**src/rtl/dt_pkg.sv**
```systemverilog
// Shared constants and the scan-state type for the two-pass distance-transform sequencer.
package dt_pkg;

  localparam int IMG_W    = 128;
  localparam int IMG_H    = 128;
  localparam int STI_W    = 16;
  localparam int RES_AW   = $clog2(IMG_W * IMG_H);
  localparam int STI_AW   = RES_AW - $clog2(STI_W);
  localparam int LAST_IDX = IMG_W * IMG_H - 1;
  localparam int COL_MSB  = $clog2(IMG_W) - 1;

  typedef enum logic [2:0] {
    IDLE,
    FWD,
    BRD,
    BWR,
    DONE
  } scan_state_t;

endpackage

```
**src/rtl/dt_idx_counter.sv**
```systemverilog
// Pixel index with separate row/column trackers; exposes next-state values so the
// sequencer can register outputs that line up with the address it drives.
module dt_idx_counter #(
  parameter int IMG_W  = dt_pkg::IMG_W,
  parameter int IMG_H  = dt_pkg::IMG_H,
  parameter int RES_AW = dt_pkg::RES_AW
) (
  input  logic              clk,
  input  logic              reset,
  input  logic              load,
  input  logic              step,
  input  logic              down,
  output logic [RES_AW-1:0] idx_nxt,
  output logic              is_last,
  output logic              is_first,
  output logic              on_border
);

  localparam int COL_W = $clog2(IMG_W);
  localparam int ROW_W = (IMG_H > 1) ? $clog2(IMG_H) : 1;
  localparam logic [RES_AW-1:0] LAST    = RES_AW'(IMG_W * IMG_H - 1);
  localparam logic [COL_W-1:0]  COL_MAX = COL_W'(IMG_W - 1);
  localparam logic [ROW_W-1:0]  ROW_MAX = ROW_W'(IMG_H - 1);

  logic [RES_AW-1:0] idx_q;
  logic [COL_W-1:0]  col_q, col_nxt;
  logic [ROW_W-1:0]  row_q, row_nxt;

  // Row/column follow the index by wrap detection rather than a divide.
  always_comb begin
    idx_nxt = idx_q;
    col_nxt = col_q;
    row_nxt = row_q;
    if (load) begin
      idx_nxt = '0;
      col_nxt = '0;
      row_nxt = '0;
    end else if (step && down) begin
      idx_nxt = idx_q - RES_AW'(1);
      if (col_q == '0) begin
        col_nxt = COL_MAX;
        row_nxt = row_q - ROW_W'(1);
      end else begin
        col_nxt = col_q - COL_W'(1);
      end
    end else if (step) begin
      idx_nxt = idx_q + RES_AW'(1);
      if (col_q == COL_MAX) begin
        col_nxt = '0;
        row_nxt = row_q + ROW_W'(1);
      end else begin
        col_nxt = col_q + COL_W'(1);
      end
    end
  end

  always_ff @(posedge clk or posedge reset) begin
    if (reset) begin
      idx_q <= '0;
      col_q <= '0;
      row_q <= '0;
    end else begin
      idx_q <= idx_nxt;
      col_q <= col_nxt;
      row_q <= row_nxt;
    end
  end

  assign is_last   = (idx_q == LAST);
  assign is_first  = (idx_q == '0);
  assign on_border = (row_nxt == '0) || (row_nxt == ROW_MAX) ||
                     (col_nxt == '0) || (col_nxt == COL_MAX);

endmodule

```
**src/rtl/dt_scan_ctrl.sv**
```systemverilog
// Forward-then-backward raster sequencer for the distance-transform datapath.
// Every output is registered from next-state values so it aligns with res_addr.
module dt_scan_ctrl
  import dt_pkg::*;
#(
  parameter int IMG_W  = dt_pkg::IMG_W,
  parameter int IMG_H  = dt_pkg::IMG_H,
  parameter int STI_W  = dt_pkg::STI_W,
  parameter int RES_AW = dt_pkg::RES_AW,
  parameter int STI_AW = dt_pkg::STI_AW
) (
  input  logic              clk,
  input  logic              reset,
  input  logic              start,
  output logic              busy,
  output logic              done,
  output logic              sti_rd,
  output logic [STI_AW-1:0] sti_addr,
  output logic [3:0]        bit_sel,
  output logic              res_rd,
  output logic              res_wr,
  output logic [RES_AW-1:0] res_addr,
  output logic              pass,
  output logic              border,
  output logic              pix_valid,
  input  logic              pix_ready
);

  localparam int         STI_SH  = $clog2(STI_W);
  localparam logic [3:0] BIT_MAX = 4'(STI_W - 1);

  scan_state_t state_q, state_d;

  logic              load, step, down;
  logic              is_last, is_first, on_border, in_pass;
  logic [RES_AW-1:0] idx_nxt;

  logic              busy_d, done_d, sti_rd_d, res_rd_d, res_wr_d;
  logic              pass_d, border_d, pix_valid_d;
  logic [STI_AW-1:0] sti_addr_d;
  logic [3:0]        bit_sel_d;
  logic [RES_AW-1:0] res_addr_d;

  dt_idx_counter #(
    .IMG_W  (IMG_W),
    .IMG_H  (IMG_H),
    .RES_AW (RES_AW)
  ) u_idx (
    .clk       (clk),
    .reset     (reset),
    .load      (load),
    .step      (step),
    .down      (down),
    .idx_nxt   (idx_nxt),
    .is_last   (is_last),
    .is_first  (is_first),
    .on_border (on_border)
  );

  always_ff @(posedge clk or posedge reset) begin
    if (reset) begin
      state_q   <= IDLE;
      busy      <= 1'b0;
      done      <= 1'b0;
      sti_rd    <= 1'b0;
      sti_addr  <= '0;
      bit_sel   <= '0;
      res_rd    <= 1'b0;
      res_wr    <= 1'b0;
      res_addr  <= '0;
      pass      <= 1'b0;
      border    <= 1'b0;
      pix_valid <= 1'b0;
    end else begin
      state_q   <= state_d;
      busy      <= busy_d;
      done      <= done_d;
      sti_rd    <= sti_rd_d;
      sti_addr  <= sti_addr_d;
      bit_sel   <= bit_sel_d;
      res_rd    <= res_rd_d;
      res_wr    <= res_wr_d;
      res_addr  <= res_addr_d;
      pass      <= pass_d;
      border    <= border_d;
      pix_valid <= pix_valid_d;
    end
  end

  // The last forward pixel hands over to the backward pass without moving idx.
  always_comb begin
    state_d = state_q;
    load    = 1'b0;
    step    = 1'b0;
    down    = 1'b0;
    case (state_q)
      IDLE, DONE: begin
        if (start) begin
          state_d = FWD;
          load    = 1'b1;
        end
      end
      FWD: begin
        if (pix_ready) begin
          if (is_last) state_d = BRD;
          else         step    = 1'b1;
        end
      end
      BRD: state_d = BWR;
      BWR: begin
        down = 1'b1;
        if (pix_ready) begin
          if (is_first) begin
            state_d = DONE;
          end else begin
            step    = 1'b1;
            state_d = BRD;
          end
        end
      end
      default: state_d = IDLE;
    endcase
  end

  always_comb begin
    in_pass     = (state_d == FWD) || (state_d == BRD) || (state_d == BWR);
    busy_d      = in_pass;
    done_d      = (state_d == DONE);
    sti_rd_d    = in_pass;
    res_rd_d    = (state_d == BRD);
    res_wr_d    = (state_d == FWD) || (state_d == BWR);
    pix_valid_d = res_wr_d;
    pass_d      = (state_d == BRD) || (state_d == BWR);
    border_d    = in_pass && on_border;
    res_addr_d  = in_pass ? idx_nxt : '0;
    sti_addr_d  = in_pass ? STI_AW'(idx_nxt >> STI_SH) : '0;
    bit_sel_d   = in_pass ? (BIT_MAX - 4'(idx_nxt[STI_SH-1:0])) : '0;
  end

endmodule

```
**config.mk**
```make
export PLATFORM = asap7
export DESIGN_NAME = dt_scan_ctrl
export DESIGN_NICKNAME = d
export VERILOG_FILES = /design/src/rtl/dt_pkg.sv /design/src/rtl/dt_idx_counter.sv /design/src/rtl/dt_scan_ctrl.sv
export SDC_FILE = /design/constraint.sdc
export NUM_CORES = 1
export LEC_CHECK = 0
export ABC_AREA = 1
export BUFFER_PORTS_ARGS = -buffer_cell BUFx2_ASAP7_75t_R
export CORE_MARGIN = 1.5
export CORE_UTILIZATION = 50
export CORNER = WC
export DETAILED_ROUTE_END_ITERATION = 6
export GPL_TIMING_DRIVEN = 0
export PLACE_DENSITY_LB_ADDON = 0.05
export RECOVER_POWER = 25
export SKIP_LAST_GASP = 1
export SLEW_MARGIN = 20
export SYNTH_ARGS = -nofsm -noshare
export SYNTH_HDL_FRONTEND = slang
export SYNTH_SLANG_ARGS = --single-unit
```
**constraint.sdc**
```tcl
# times in ps, capacitances in fF
create_clock -name clk -period 1430 [get_ports clk]
set_clock_uncertainty 10 [all_clocks]
set_input_delay 143 -clock clk [delete_from_list [all_inputs] [get_ports clk]]
set_output_delay 143 -clock clk [all_outputs]
set_load 5 [all_outputs]
```
**Word-level counts from Yosys, hierarchy flattened**

Cells that the tools add are included.

- Equal/unequal tests: 12
- $add $sub $neg: 7
- Reduce and logical (&&, ||, !) cells: 15
- Multiplexer cells: 30

Operators with widths:

| cell | number |
|---|---|
| 7-bit two-way mux | 10 |
| 14-bit two-way mux | 4 |
| 7-bit equality test, second input constant | 3 |
| 7-bit zero test | 3 |
| 3-bit two-way mux | 5 |
| 14-bit by 1-bit adder with 14-bit output, second input constant | 1 |
| 7-bit by 1-bit adder with 7-bit output, second input constant | 2 |
| 14-bit equality test, second input constant | 1 |
| 14-bit zero test | 1 |
| 14-bit by 1-bit subtractor with 14-bit output, second input constant | 1 |
| 7-bit by 1-bit subtractor with 7-bit output, second input constant | 2 |
| 3-bit by 2-bit equality test with 1-bit output, second input constant | 4 |
| 3-bit case mux with 4 select lines | 1 |
| 10-bit two-way mux | 1 |
| 1-bit logical OR | 7 |
| 1-bit two-way mux | 7 |
| 3-bit by 1-bit equality test with 1-bit output, second input constant | 2 |
| 3-bit equality test, second input constant | 2 |
| 4-bit two-way mux | 1 |
| 4-bit subtractor, first input constant | 1 |
| 3-bit zero test | 1 |
| 1-bit logical AND | 2 |
| 1-bit case mux with 2 select lines | 1 |
| 2-bit OR reduction | 1 |

- Logic and storage cells: 77
- Register bits: 65
- Output and inout bits: 36

**Longest topological paths before layout**

Gate-level depths: netlist of run 1.

- Depth after elaboration: 12
- Depth in mapped cells: 16
- Mapped depth without buffers: 15

**Hierarchy**

Synthesis of run 1 repeated with hierarchy kept, for this count alone.

- Cells, all modules: 460
- Area, all modules: 58.262 µm²

By module, submodules not included:

| module | area each (µm²) | sequential area each (µm²) | times used | cells each |
|---|---|---|---|---|
| dt_idx_counter | 40.693 | 10.614 | 1 | 331 |
| dt_scan_ctrl | 17.569 | 9.098 | 1 | 129 |

**Worst setup path before layout of run 1**

No wires, ideal clock.

- Path kind: flip-flop to flip-flop
- Start: register, netlist name pix_valid
- End: register border
- Data arrival time: 553.2 ps
- Slack: 828.3 ps
- Stages on the path, launching flop included: 16
- Period minus slack after synthesis: 601.7 ps
- Path buffers: 1
- Cells stage by stage: DFFASRHQNx1 -> INVx3 -> NAND2x2 -> OAI21x1 -> INVx1 -> OAI21x1 -> AOI21x1 -> BUFx6f -> AOI21x1 -> AOI21x1 -> INVx1 -> OAI21x1 -> NAND2x1 -> NOR2x1 -> NOR2x1 -> AOI21x1

RTL lines:

| what | RTL line | text |
|---|---|---|
| end signal, assigned | dt_scan_ctrl.sv:85 | `border <= border_d;` |
| end, declared | dt_scan_ctrl.sv:24 | `output logic border,` |

**Worst setup path after layout of run 1**

- Start: register u_idx.idx_q[1]
- End: register border

- Longest elaborated chain between the ends: 12

Ends and longest elaborated chain:

| what | RTL line | text |
|---|---|---|
| start, declared | dt_idx_counter.sv:25 | `logic [RES_AW-1:0] idx_q;` |
| start signal, assigned | dt_idx_counter.sv:63 | `idx_q <= idx_nxt;` |
| 14-bit equality test or 14-bit zero test (tied branches) | dt_idx_counter.sv:69, dt_idx_counter.sv:70 |  |
| 1-bit two-way mux (on tied branches) | dt_scan_ctrl.sv:105, dt_scan_ctrl.sv:113 |  |
| 1-bit two-way mux (on tied branches) | dt_scan_ctrl.sv:104, dt_scan_ctrl.sv:112 |  |
| 1-bit case mux with 2 select lines | dt_scan_ctrl.sv:96 | `case (state_q)` |
| 7-bit two-way mux or 1-bit logical AND (tied branches) | dt_idx_counter.sv:46, dt_idx_counter.sv:38 |  |
| 7-bit two-way mux | dt_idx_counter.sv:38 | `end else if (step && down) begin` |
| 7-bit two-way mux | dt_idx_counter.sv:34 | `if (load) begin` |
| 7-bit equality test or 7-bit zero test (tied branches) | dt_idx_counter.sv:71 | `assign on_border = (row_nxt == '0) \|\| (row_nxt == ROW_MAX) \|\|` |
| 1-bit logical OR (2 in series) | dt_idx_counter.sv:71 |  |
| 1-bit logical OR | dt_idx_counter.sv:72 | `(col_nxt == '0) \|\| (col_nxt == COL_MAX);` |
| 1-bit logical AND * | dt_scan_ctrl.sv:134 | `border_d = in_pass && on_border;` |
| named net border_d | dt_scan_ctrl.sv:39 | `logic pass_d, border_d, pix_valid_d;` |

Mark *: on every way through the listed nets, which the timed path passes. The rest lies on a longest branch.

==> results.txt, run 1 <==
----------------------------------------------------
[Status]
  Outcome ... finished, final reports clean

[STA]
  Final count of hold timing violations ... 0
  Slew at the pin with the worst max-slew slack ... 237 ps
  Post-route worst hold slack ... 96.6 ps
  Setup slack after layout ... 749 ps
  Final sum of negative setup slack ... 0 ps
  Setup repair after global routing missed its margin ... false
  Min Clock Period, post-route ... 681 ps
  Final slew viol count ... 0
  Number of setup violations in the final report ... 0
  Peak clock frequency supported by timing ... 1470 MHz
  Worst slew margin relative to its limit ... 25.9%
  Share of the clock period used by the worst path ... 47.6%

[Power]
  Switching share of power ... 49.9%
  Cell Int Power ... 0.000113 W
  Register share of total power ... 27.3%
  Combinational share of power ... 64.5%
  Relative contribution of the clock network to total power ... 8.3%
  Reported leakage power ... 771 nW
  Maximum resistive drop on vdd ... 2.00 mV
  Reported net switching power ... 0.000114 W
  Cell area power density ... 3260 nW/um2

[Die]
  Die width ... 14.1 um
  Die Span Y ... 14.1 um
  Area enclosed by the die boundary ... 198 um2
  Number of rows created at floorplan ... 40
  I/O pins ... 40
  Initial core utilization ... 51.4%
  Standard cell core area ... 120 um2

[Synth]
  Syn. warnings ... 1
  Part of the Yosys area used for sequential elements ... 32.1%
  Most common flop cell mapped by yosys ... DFFASRHQNx1
  Flip-flop and latch count after synthesis ... 52
  Post-synthesis instance total ... 507
  Ys async rst share ... 100%
  Area of the mapped netlist ... 61.4 um2
  Post-synthesis cell type count ... 31
  Syn avg cell area ... 0.121 um2

[Worst setup path]
  Critical setup path kind ... reg2reg
  Longest individual stage delay on the worst path ... 127 ps
  Buffers and inverters on the worst path ... 2
  CP endpoint kind ... register
  CP Cell Sequence ... NAND2x2 -> NOR2x1 -> NAND2x1 -> OAI21x1 -> AOI21x1 -> BUFx6f -> AOI21x1 -> AOI21x1 -> INVx1 -> OAI21x1 -> NAND2x1 -> NOR2x1 -> NOR2x1 -> AOI21x1
  Cell type group with the largest total delay on the critical path ... compound AO/OA/AOI/OAI gates
  Data arrival, critical path ... 728 ps
  Critical path startpoint category ... register
  Cell type with the highest occurrence count on the critical path ... AOI21x1
  Maximum fanout encountered on the critical timing path ... 10
  Required time reported for the critical path endpoint ... 1477 ps
  Slowest CP cell ... DFFASRHQNx1

[Drt]
  Post-route DRC violation count ... 0
  WL per Instance ... 1.72 um
  Average via count per standard cell ... 6.16
  Routed vias ... 4,229
  M4 routed wirelength ... 65 um
  Post-DRT Antenna Nets ... 0
  Drt total wl ... 1.18 mm
  Number of iterations in the first detailed-routing pass ... 3
  Wire length on M3 ... 622 um
  Number of DRC markers in iteration 0 ... 80
  DRT M2 WL ... 469 um

[Global routing]
  First-pass GRT wire length ... 1.93 mm
  Via count of the first global-routing pass ... 3,994
  Pin count of the biggest net entering global routing ... 21
  Remaining global-route overflow ... 0
  Global-route total usage across every layer ... 7.51%

[Finish]
  Combined area of the multi-input logic cells ... 34.9 um2
  Final Instance Area ... 70.0 um2
  Fillcell total ... 668
  Fraction of layout cells with a size suffix above 1 ... 25.5%
  Storage cell area ... 19.7 um2
  Layout Area Growth over Synthesis ... 13.9%
  Ant. Diodes ... 0
  Number of nets in the layout ... 610

[Clocking]
  Buffers from clock root to sink, at most ... 2
  # clock sinks ... 52
  Post CTS Setup Buffer Count ... 0
  Worst-path clk slew ... 48 ps
  Post-CTS resize count ... 0
  H-tree Lvls ... 2
  Clock latency at the later pin of the worst-skew pair ... 88 ps
  Root Driver ... BUFx4
  Number of buffers created by CTS ... 5
  CTS tree ... done
  Quantity of hold-fixing buffers added after cts ... 0

[Place]
  Buffers added on ports ... 39
  Global placer's final weighted congestion ... 0.508
  Placed inst area ... 69.3 um2
  HPWL after detailed placement ... 943 um
  Place WS ... 750 ps

[Run]
  Max capacitance violation total ... 0

[Worst hold path]
  Kind of path behind the tightest hold check ... in2async

----------------------------------------------------
flip-flops by register name (all words and copies together) (netlist names):
name         cells
sti_rd           1
u_idx.idx_q     14
pass             1
pix_valid        1
border           1
u_idx.row_q      7
u_idx.col_q      7
res_rd           1
state_q          1
res_addr        14
bit_sel          4
per-layer routing:
layer / global-route usage (%) / part of all wire (%)
M3: 16.6 / 53
M5: 1.38 / 1.9
M6: 0 / 0
M4: 1.44 / 5.5
M2: 16.8 / 40
M7: 0 / 0
worst register-to-register path, stage delays in order (launching register included):
cell         delay, ps
DFFASRHQNx1        127
NAND2x2             36
NOR2x1              36
NAND2x1             38
OAI21x1             49
AOI21x1            104
BUFx6f              68
AOI21x1             22
AOI21x1             36
INVx1               24
OAI21x1             22
NAND2x1             18
NOR2x1              18
NOR2x1              23
AOI21x1             19
layout make-up:
class,count,area share [%]
buffer,34,4.02
clock buffer,6,0.979
clock inverter,2,0.250
inverter,88,5.63
multi-input combinational,332,49.9
sequential,52,28.2
tap,80,3.33
tie,52,3.25
timing repair buffer,41,4.46
layout by cell type, fill, tap and decap left out:
cell,count
NOR3x1,9
XOR2x2,8
NAND2x2,6
INVx1,84
INVx3,3
BUFx4f,1
AND2x4,1
INVx2,2
AO32x1,2
BUFx3,5
OA211x2,1
TIEHIx1,52
BUFx10,1
AO21x1,13
OR3x1,5
OR2x2,2
AOI21x1,36
NAND3x1,11
INVx5,1
DFFASRHQNx1,52
AND3x2,1
NOR2x2,6
BUFx8,1
AND2x2,30
BUFx6f,3
AND3x1,10
BUFx2,65
BUFx4,5
AND4x1,1
AND3x4,2
NOR2x1,73
NOR3x2,1
OA21x2,10
OAI21x1,46
NAND2x1,58
cell usage after synthesis (2+ instances only):
| library cell | number | area [um2] |
|---|---|---|
| AND2x2 | 30 | 2.62 |
| AND3x1 | 10 | 0.875 |
| AND3x4 | 2 | 0.408 |
| AO21x1 | 13 | 1.14 |
| AO32x1 | 2 | 0.233 |
| AOI21x1 | 36 | 4.20 |
| BUFx2 | 25 | 1.82 |
| BUFx3 | 5 | 0.437 |
| BUFx6f | 3 | 0.437 |
| DFFASRHQNx1 | 52 | 19.7 |
| INVx1 | 84 | 3.67 |
| INVx2 | 2 | 0.117 |
| INVx3 | 2 | 0.146 |
| NAND2x1 | 58 | 5.07 |
| NAND2x2 | 6 | 0.875 |
| NAND3x1 | 11 | 1.76 |
| NOR2x1 | 73 | 6.39 |
| NOR2x2 | 6 | 0.875 |
| NOR3x1 | 9 | 1.44 |
| OA21x2 | 10 | 1.02 |
| OAI21x1 | 46 | 5.37 |
| OR2x2 | 2 | 0.175 |
| OR3x1 | 5 | 0.437 |
| XOR2x2 | 8 | 1.28 |
power groups by stage:
stage               Combinational (W)  Clock [W]  Sequential (W)
finish                       0.000147  0.0000188       0.0000622
global route                 0.000155  0.0000204       0.0000633
CTS                          0.000149  0.0000193       0.0000623
detailed placement           0.000148          0       0.0000634
floorplan                    0.000125          0       0.0000620
global placement             0.000146          0       0.0000632
cells by family after synthesis:
family	after synthesis	share of synthesized area (%)
buffers and inverters	122	11.0
AO/OA/AOI/OAI	108	19.6
other	1	0.0712
flip-flops	52	32.1
AND/OR/NAND/NOR	216	35.1
XOR/XNOR	8	2.09
path summary, 6_finish.rpt:
kind,slack [ps],end,from,cells past startpoint
worst max-delay path,749,border$_DFF_PP0_,u_idx.idx_q[1]$_DFF_PP0_,14
worst min register to register,101,u_idx.idx_q[6]$_DFF_PP0_,u_idx.idx_q[6]$_DFF_PP0_,2
min in group clk,101,u_idx.idx_q[6]$_DFF_PP0_,u_idx.idx_q[6]$_DFF_PP0_,2
worst max register to register,749,border$_DFF_PP0_,u_idx.idx_q[1]$_DFF_PP0_,14
worst min-delay path,97,u_idx.idx_q[3]$_DFF_PP0_,reset,2
max in group asynchronous,1132,u_idx.row_q[1]$_DFF_PP0_,reset,3
metrics by stage:
stage	instances	utilization, %	total power, W
2_1_floorplan	558	-	0.000187
3_3_place_gp	677	57.6	0.000210
3_5_place_dp	679	58.0	0.000212
4_1_cts	687	58.7	0.000230
5_1_grt	687	58.5	0.000239
6_report	687	58.5	0.000228
(Power assumes the default switching activity.)
==> run 2: changes to the inputs <==
--- a/config.mk
+++ b/config.mk
@@ -5,7 +5,7 @@
 export SDC_FILE = /design/constraint.sdc
 export NUM_CORES = 1
 export LEC_CHECK = 0
-export ABC_AREA = 1
+export ABC_AREA = 0
 export BUFFER_PORTS_ARGS = -buffer_cell BUFx2_ASAP7_75t_R
 export CORE_MARGIN = 1.5
 export CORE_UTILIZATION = 50
==> constraint.sdc (replaced) <==
# times in ps, capacitances in fF
create_clock -name clk -period 660 [get_ports clk]
set_clock_uncertainty 10 [all_clocks]
set_input_delay 66 -clock clk [delete_from_list [all_inputs] [get_ports clk]]
set_output_delay 66 -clock clk [all_outputs]
set_load 5 [all_outputs]
==> run 2 against run 1 <==
Non-clock buffer count is 15 higher. Hold slack got worse by 82 ps. Clock power up 70%. Power grew 56%. Critical path depth decreased by 3. Critical path type unchanged.
==> results.txt, run 2 <==
----------------------------------------------------
[Drt]
  Drt total wl ... 872 um
  WL per Instance ... 1.69 um
  Routed vias ... 3,260
  Number of DRC markers in iteration 0 ... 79
  Average via count per standard cell ... 6.32
  Number of iterations in the first detailed-routing pass ... 4
  Post-route DRC violation count ... 0
  Post-DRT Antenna Nets ... 0

[Global routing]
  Via count of the first global-routing pass ... 3,069
  Remaining global-route overflow ... 0
  Global-route total usage across every layer ... 6.66%
  Pin count of the biggest net entering global routing ... 25
  First-pass GRT wire length ... 1.43 mm

[Die]
  Die Span Y ... 12.6 um
  Die width ... 12.6 um
  Area enclosed by the die boundary ... 159 um2
  Number of rows created at floorplan ... 35
  Initial core utilization ... 50.9%
  Standard cell core area ... 90.3 um2
  I/O pins ... 40

[Clocking]
  Buffers from clock root to sink, at most ... 2
  Clock latency at the later pin of the worst-skew pair ... 88 ps
  Number of buffers created by CTS ... 5
  CTS tree ... done
  Root Driver ... BUFx2
  H-tree Lvls ... 2
  Worst-path clk slew ... 75 ps
  # clock sinks ... 52

[Synth]
  Part of the Yosys area used for sequential elements ... 42.9%
  Post-synthesis instance total ... 327
  Leading post-synthesis cells by cell area ... DFFASRHQNx1 43%, NOR2x1 6.3%, AND2x2 5.5%
  Area of the mapped netlist ... 46.0 um2
  Post-synthesis cell type count ... 34
  Ys async rst share ... 100%
  Area leader, netlist ... DFFASRHQNx1
  Flip-flop and latch count after synthesis ... 52
  Most common flop cell mapped by yosys ... DFFASRHQNx1
  Syn avg cell area ... 0.141 um2
  Commonest cells in the netlist ... 52 x DFFASRHQNx1, 39 x INVx1, 33 x NOR2x1
  Syn. warnings ... 1
  Most repeated cell in the gate-level netlist after synthesis ... DFFASRHQNx1
  Area share of the leading cell type in the synthesized netlist ... 42.9%

[Worst hold path]
  Worst Hold Depth ... 3
  End point of the most critical hold path ... state_q[2]$_DFF_PP0_
  Kind of path behind the tightest hold check ... in2reg
  Hold Path Origin ... start

[Power]
  Maximum resistive drop on vdd ... 2.14 mV
  Cell area power density ... 6410 nW/um2
  Reported leakage power ... 640 nW
  Total power draw ... 0.000357 W

[Worst setup path]
  Required time reported for the critical path endpoint ... 712 ps
  Slowest CP cell ... DFFASRHQNx1
  Reg2Reg Capture Point ... border$_DFF_PP0_
  Longest individual stage delay on the worst path ... 112 ps
  CP endpoint kind ... register
  Critical path startpoint category ... register
  Data arrival, critical path ... 709 ps
  CP Cell Sequence ... BUFx3 -> AND4x2 -> AND5x2 -> BUFx6f -> NOR2x2 -> AO33x2 -> XOR2x2 -> NOR2x1 -> OR5x1 -> NOR3x1 -> OA31x2
  Buffers and inverters on the worst path ... 2
  Worst reg-to-reg setup slack ... 3 ps
  Reg2Reg Launch Point ... u_idx.idx_q[3]$_DFF_PP0_
  Critical path launch point ... u_idx.idx_q[3]$_DFF_PP0_
  Number of cells on the worst reg-to-reg path ... 11
  Cell type group with the largest total delay on the critical path ... simple AND/OR/NAND/NOR gates
  Critical setup path kind ... reg2reg
  Maximum fanout encountered on the critical timing path ... 4

[Finish]
  Most common library cell in the layout ignoring fill and taps ... BUFx2
  Combined area of the multi-input logic cells ... 22.3 um2
  Top Registers ... res_addr x14, u_idx.idx_q x14
  Number of nets in the layout ... 449
  Layout Area Growth over Synthesis ... 21.0%
  Storage cell area ... 19.7 um2
  Ant. Diodes ... 0
  Fillcell total ... 503
  Fraction of layout cells with a size suffix above 1 ... 39.9%
  Most used cells in the layout excluding fill and tap cells ... 87 x BUFx2, 52 x DFFASRHQNx1, 52 x TIEHIx1

[Place]
  Buffers added on ports ... 39
  HPWL after detailed placement ... 674 um
  Global placer's final weighted congestion ... 0.537

[STA]
  Setup repair after global routing missed its margin ... true
  Share of the clock period used by the worst path ... 99.5%
  Final count of hold timing violations ... 0
  Post-route worst hold slack ... 14.6 ps
  Final slew viol count ... 0
  Worst slew margin relative to its limit ... 37.0%
  Min Clock Period, post-route ... 657 ps
  Number of setup violations in the final report ... 0
  Final sum of negative setup slack ... 0 ps
  Peak clock frequency supported by timing ... 1520 MHz
  Slew at the pin with the worst max-slew slack ... 201 ps

[Status]
  Outcome ... finished, final reports clean

[Run]
  Max capacitance violation total ... 0

----------------------------------------------------
run 2: area by class of cell:
type,count,share of cell area [%]
tie,52,4.09
inverter,40,3.17
timing repair buffer,61,8.17
sequential,52,35.4
clock inverter,2,0.341
buffer,29,4.22
tap,70,3.67
multi-input combinational,204,40.1
clock buffer,6,0.786
run 2: how the worst max path moves through the flow:
| stage | slack, ps | depth (start not counted) | to |
|---|---|---|---|
| CTS | 0.009 | 11 | border$_DFF_PP0_ |
| finish | 3 | 11 | border$_DFF_PP0_ |
| global placement | -23 | 10 | border$_DFF_PP0_ |
| global route | -10 | 11 | border$_DFF_PP0_ |
| floorplan | 4 | 10 | border$_DFF_PP0_ |
| detailed placement | -25 | 10 | border$_DFF_PP0_ |
run 2: report_power, final:
| part | total [W] | internal, W | switching, W | leakage, nW |
|---|---|---|---|---|
| clock network | 0.0000319 | 0.00000886 | 0.0000231 | 8.84 |
| registers | 0.0000995 | 0.0000851 | 0.0000143 | 103 |
| logic | 0.000225 | 0.000102 | 0.000123 | 528 |
| total | 0.000357 | 0.000196 | 0.000160 | 640 |
run 2: worst reg2reg max path, stage delays in order (launching register included):
cell and delay (ps):
DFFASRHQNx1 112, BUFx3 37, AND4x2 59, AND5x2 77, BUFx6f 37, NOR2x2 18
AO33x2 61, XOR2x2 54, NOR2x1 20, OR5x1 80, NOR3x1 21, OA31x2 45
run 2: cell families after synthesis:
group | share of synthesized area (%)
and+or+nand+nor | 29.6
buffers and inverters | 9.00
DFF | 42.9
AOI/OAI and AO/OA | 9.76
xor gates and xnor gates | 8.72
other | 0.0951
run 2: metal layers:
| metal | vias to the layer above | wire length (um) | global-route usage [%] |
|---|---|---|---|
| M7 | - | 0 | 0 |
| M6 | 0 | 0 | 0 |
| M5 | 0 | 17 | 1.19 |
| M4 | 27 | 54 | 1.67 |
| M3 | 148 | 478 | 15.3 |
| M2 | 1819 | 322 | 13.8 |
| M1 | 1266 | - | - |
run 2: what timing repair did:
action / in CTS / in global routing
hold buffers: 2 / 0
pin swaps: 9 / 3
cloned: 0 / 1
setup buffers: 14 / 3
gates resized for setup: 6 / 3
endpoints found under the hold margin: 15 / 0
endpoints found under the setup margin: 1 / 1
run 2: metrics by stage:
step                instance area, um2  worst slack (ps)  util (%)  cells
finish                            55.7              3.17      61.6    516
global route                      55.7             -10.1      61.6    516
CTS                               55.6           0.00855      61.5    512
detailed placement                53.6             -24.5      59.4    489
global placement                  53.1             -22.8      58.8    487
floorplan                         48.2              4.45         -    378
==> run 3: changes to the inputs <==
--- a/config.mk
+++ b/config.mk
@@ -14,6 +14,7 @@
 export GPL_TIMING_DRIVEN = 0
 export PLACE_DENSITY_LB_ADDON = 0.05
 export RECOVER_POWER = 25
+export SETUP_SLACK_MARGIN = 10.0
 export SKIP_LAST_GASP = 1
 export SLEW_MARGIN = 20
 export SYNTH_ARGS = -nofsm -noshare
==> run 3 against run 2 <==
Combinational power about the same. Wire length grew 1.0%. Non-clock buffer count increased by 15. Cell count grew 2.7%. Critical path depth did not move. Critical endpoint unchanged.
==> results.txt, run 3 (synthesized netlist as in run 2, its figures left out) <==
----------------------------------------------------
[Status]
  Outcome ... finished, final reports clean

[Clocking]
  Worst-path clk slew ... 68 ps
  Clock latency at the later pin of the worst-skew pair ... 84 ps
  Buffers from clock root to sink, at most ... 2
  CTS tree ... done
  Root Driver ... BUFx2
  H-tree Lvls ... 2
  Number of buffers created by CTS ... 5
  # clock sinks ... 52

[Global routing]
  Global-route total usage across every layer ... 6.69%
  Remaining global-route overflow ... 0
  First-pass GRT wire length ... 1.43 mm
  Via count of the first global-routing pass ... 3,116
  Pin count of the biggest net entering global routing ... 20

[Drt]
  Number of DRC markers in iteration 0 ... 66
  Average via count per standard cell ... 6.27
  Post-DRT Antenna Nets ... 0
  Routed vias ... 3,324
  Number of iterations in the first detailed-routing pass ... 4
  WL per Instance ... 1.66 um
  Post-route DRC violation count ... 0
  Drt total wl ... 881 um

[Worst setup path]
  Required time reported for the critical path endpoint ... 708 ps
  Critical path startpoint category ... register
  Maximum fanout encountered on the critical timing path ... 7
  CP endpoint kind ... register
  Data arrival, critical path ... 698 ps
  Critical setup path kind ... reg2reg

[STA]
  Share of the clock period used by the worst path ... 98.6%
  Final count of hold timing violations ... 0
  Peak clock frequency supported by timing ... 1540 MHz
  Slew at the pin with the worst max-slew slack ... 207 ps
  Min Clock Period, post-route ... 650 ps
  Worst slew margin relative to its limit ... 35.2%
  Final slew viol count ... 0
  Setup repair after global routing missed its margin ... true
  Number of setup violations in the final report ... 0

[Place]
  Buffers added on ports ... 39
  HPWL after detailed placement ... 665 um
  Global placer's final weighted congestion ... 0.537
  Total instance count after detailed placement ... 489

[Finish]
  Number of nets in the layout ... 464
  Fraction of layout cells with a size suffix above 1 ... 41.3%
  Fillcell total ... 496
  Post-layout util ... 62.6%
  Most common library cell in the layout ignoring fill and taps ... BUFx2
  Top Registers ... res_addr x14, u_idx.idx_q x14
  Number of non-filler instances in the completed layout ... 530
  Layout Area Growth over Synthesis ... 23.0%
  Ant. Diodes ... 0
  Most used cells in the layout excluding fill and tap cells ... 100 x BUFx2, 52 x DFFASRHQNx1, 52 x TIEHIx1

[Die]
  Die Span Y ... 12.6 um
  I/O pins ... 40
  Initial core utilization ... 50.9%
  Number of rows created at floorplan ... 35
  Die width ... 12.6 um
  Standard cell core area ... 90.3 um2
  Area enclosed by the die boundary ... 159 um2

[Power]
  Maximum resistive drop on vdd ... 2.46 mV
  Cell area power density ... 6300 nW/um2
  Reported leakage power ... 660 nW
  Cell Int Power ... 0.000200 W
  Reported net switching power ... 0.000156 W
  Switching share of power ... 43.8%
  Combinational share of power ... 63.1%
  Register share of total power ... 27.6%
  Relative contribution of the clock network to total power ... 9.3%
  Total power draw ... 0.000356 W

[Worst hold path]
  Kind of path behind the tightest hold check ... in2reg

[Run]
  Max capacitance violation total ... 0

----------------------------------------------------
## run 3: layout make-up
type,instances,area [um2],share of cell area [%]
tap,70,2.04,3.61
multi-input combinational,204,22.1,39.1
timing repair buffer,76,5.61,9.92
inverter,40,1.76,3.12
clock buffer,7,0.642,1.13
sequential,52,19.7,34.8
tie,52,2.27,4.02
buffer,29,2.41,4.25
## run 3: critical path: stages (launching register included)
cell	delay, ps
DFFASRHQNx1	112
BUFx3	38
AND4x1	52
AND5x2	74
NOR2x1	32
BUFx6f	37
AO32x1	48
XOR2x2	54
NOR2x1	19
OR5x1	79
NOR3x1	23
OA31x2	42
## run 3: what timing repair did
action | in CTS | in global routing
setup buffers | 16 | 17
gates cloned | 0 | 0
hold endpoints to repair | 15 | 0
pin swaps | 8 | 11
hold buffers | 2 | 0
setup endpoints to repair | 2 | 10
gates resized for setup | 6 | 3
## run 3: power by group through the flow
stage,Clock (W),Combinational (W),Sequential (W)
6_report,0.0000333,0.000225,0.0000984
5_1_grt,0.0000367,0.000236,0.000100
4_1_cts,0.0000341,0.000220,0.0000983
3_5_place_dp,0,0.000209,0.000103
3_3_place_gp,0,0.000207,0.000103
2_1_floorplan,0,0.000176,0.000101
## run 3: metrics by stage
stage	area, um2	hold slack (ps)	setup WS [ps]	setup TNS, ps
2_1_floorplan	48.2	83.3	10.6	0
3_3_place_gp	53.1	98.0	-16.5	-16.5
3_5_place_dp	53.6	82.0	-18.6	-18.6
4_1_cts	55.8	15.4	3.69	0
5_1_grt	56.6	10.4	0.0528	0
6_report	56.6	19.3	9.57	0
## run 3: metal layers
metal  vias to the layer above  routed length (um)  GRT usage (%)
M5                           0                  18           1.34
M3                         169                 484           15.5
M7                           -                   0              0
M2                        1832                 314           13.7
M6                           0                   0              0
M4                          28                  63           1.60
M1                        1295                   -              -
## run 3: final timing paths
kind                                     startpoint                        to  slack (ps)  cells after the start
hold reg to reg            u_idx.row_q[6]$_DFF_PP0_  u_idx.row_q[6]$_DFF_PP0_          96                      2
min in group asynchronous                     reset  u_idx.row_q[6]$_DFF_PP0_          65                      4
hold / removal                                start      state_q[2]$_DFF_PP0_          19                      3
setup reg to reg           u_idx.idx_q[4]$_DFF_PP0_          border$_DFF_PP0_          10                     11
max in group asynchronous                     reset  u_idx.idx_q[8]$_DFF_PP0_         305                      6
setup / recovery           u_idx.idx_q[4]$_DFF_PP0_          border$_DFF_PP0_          10                     11
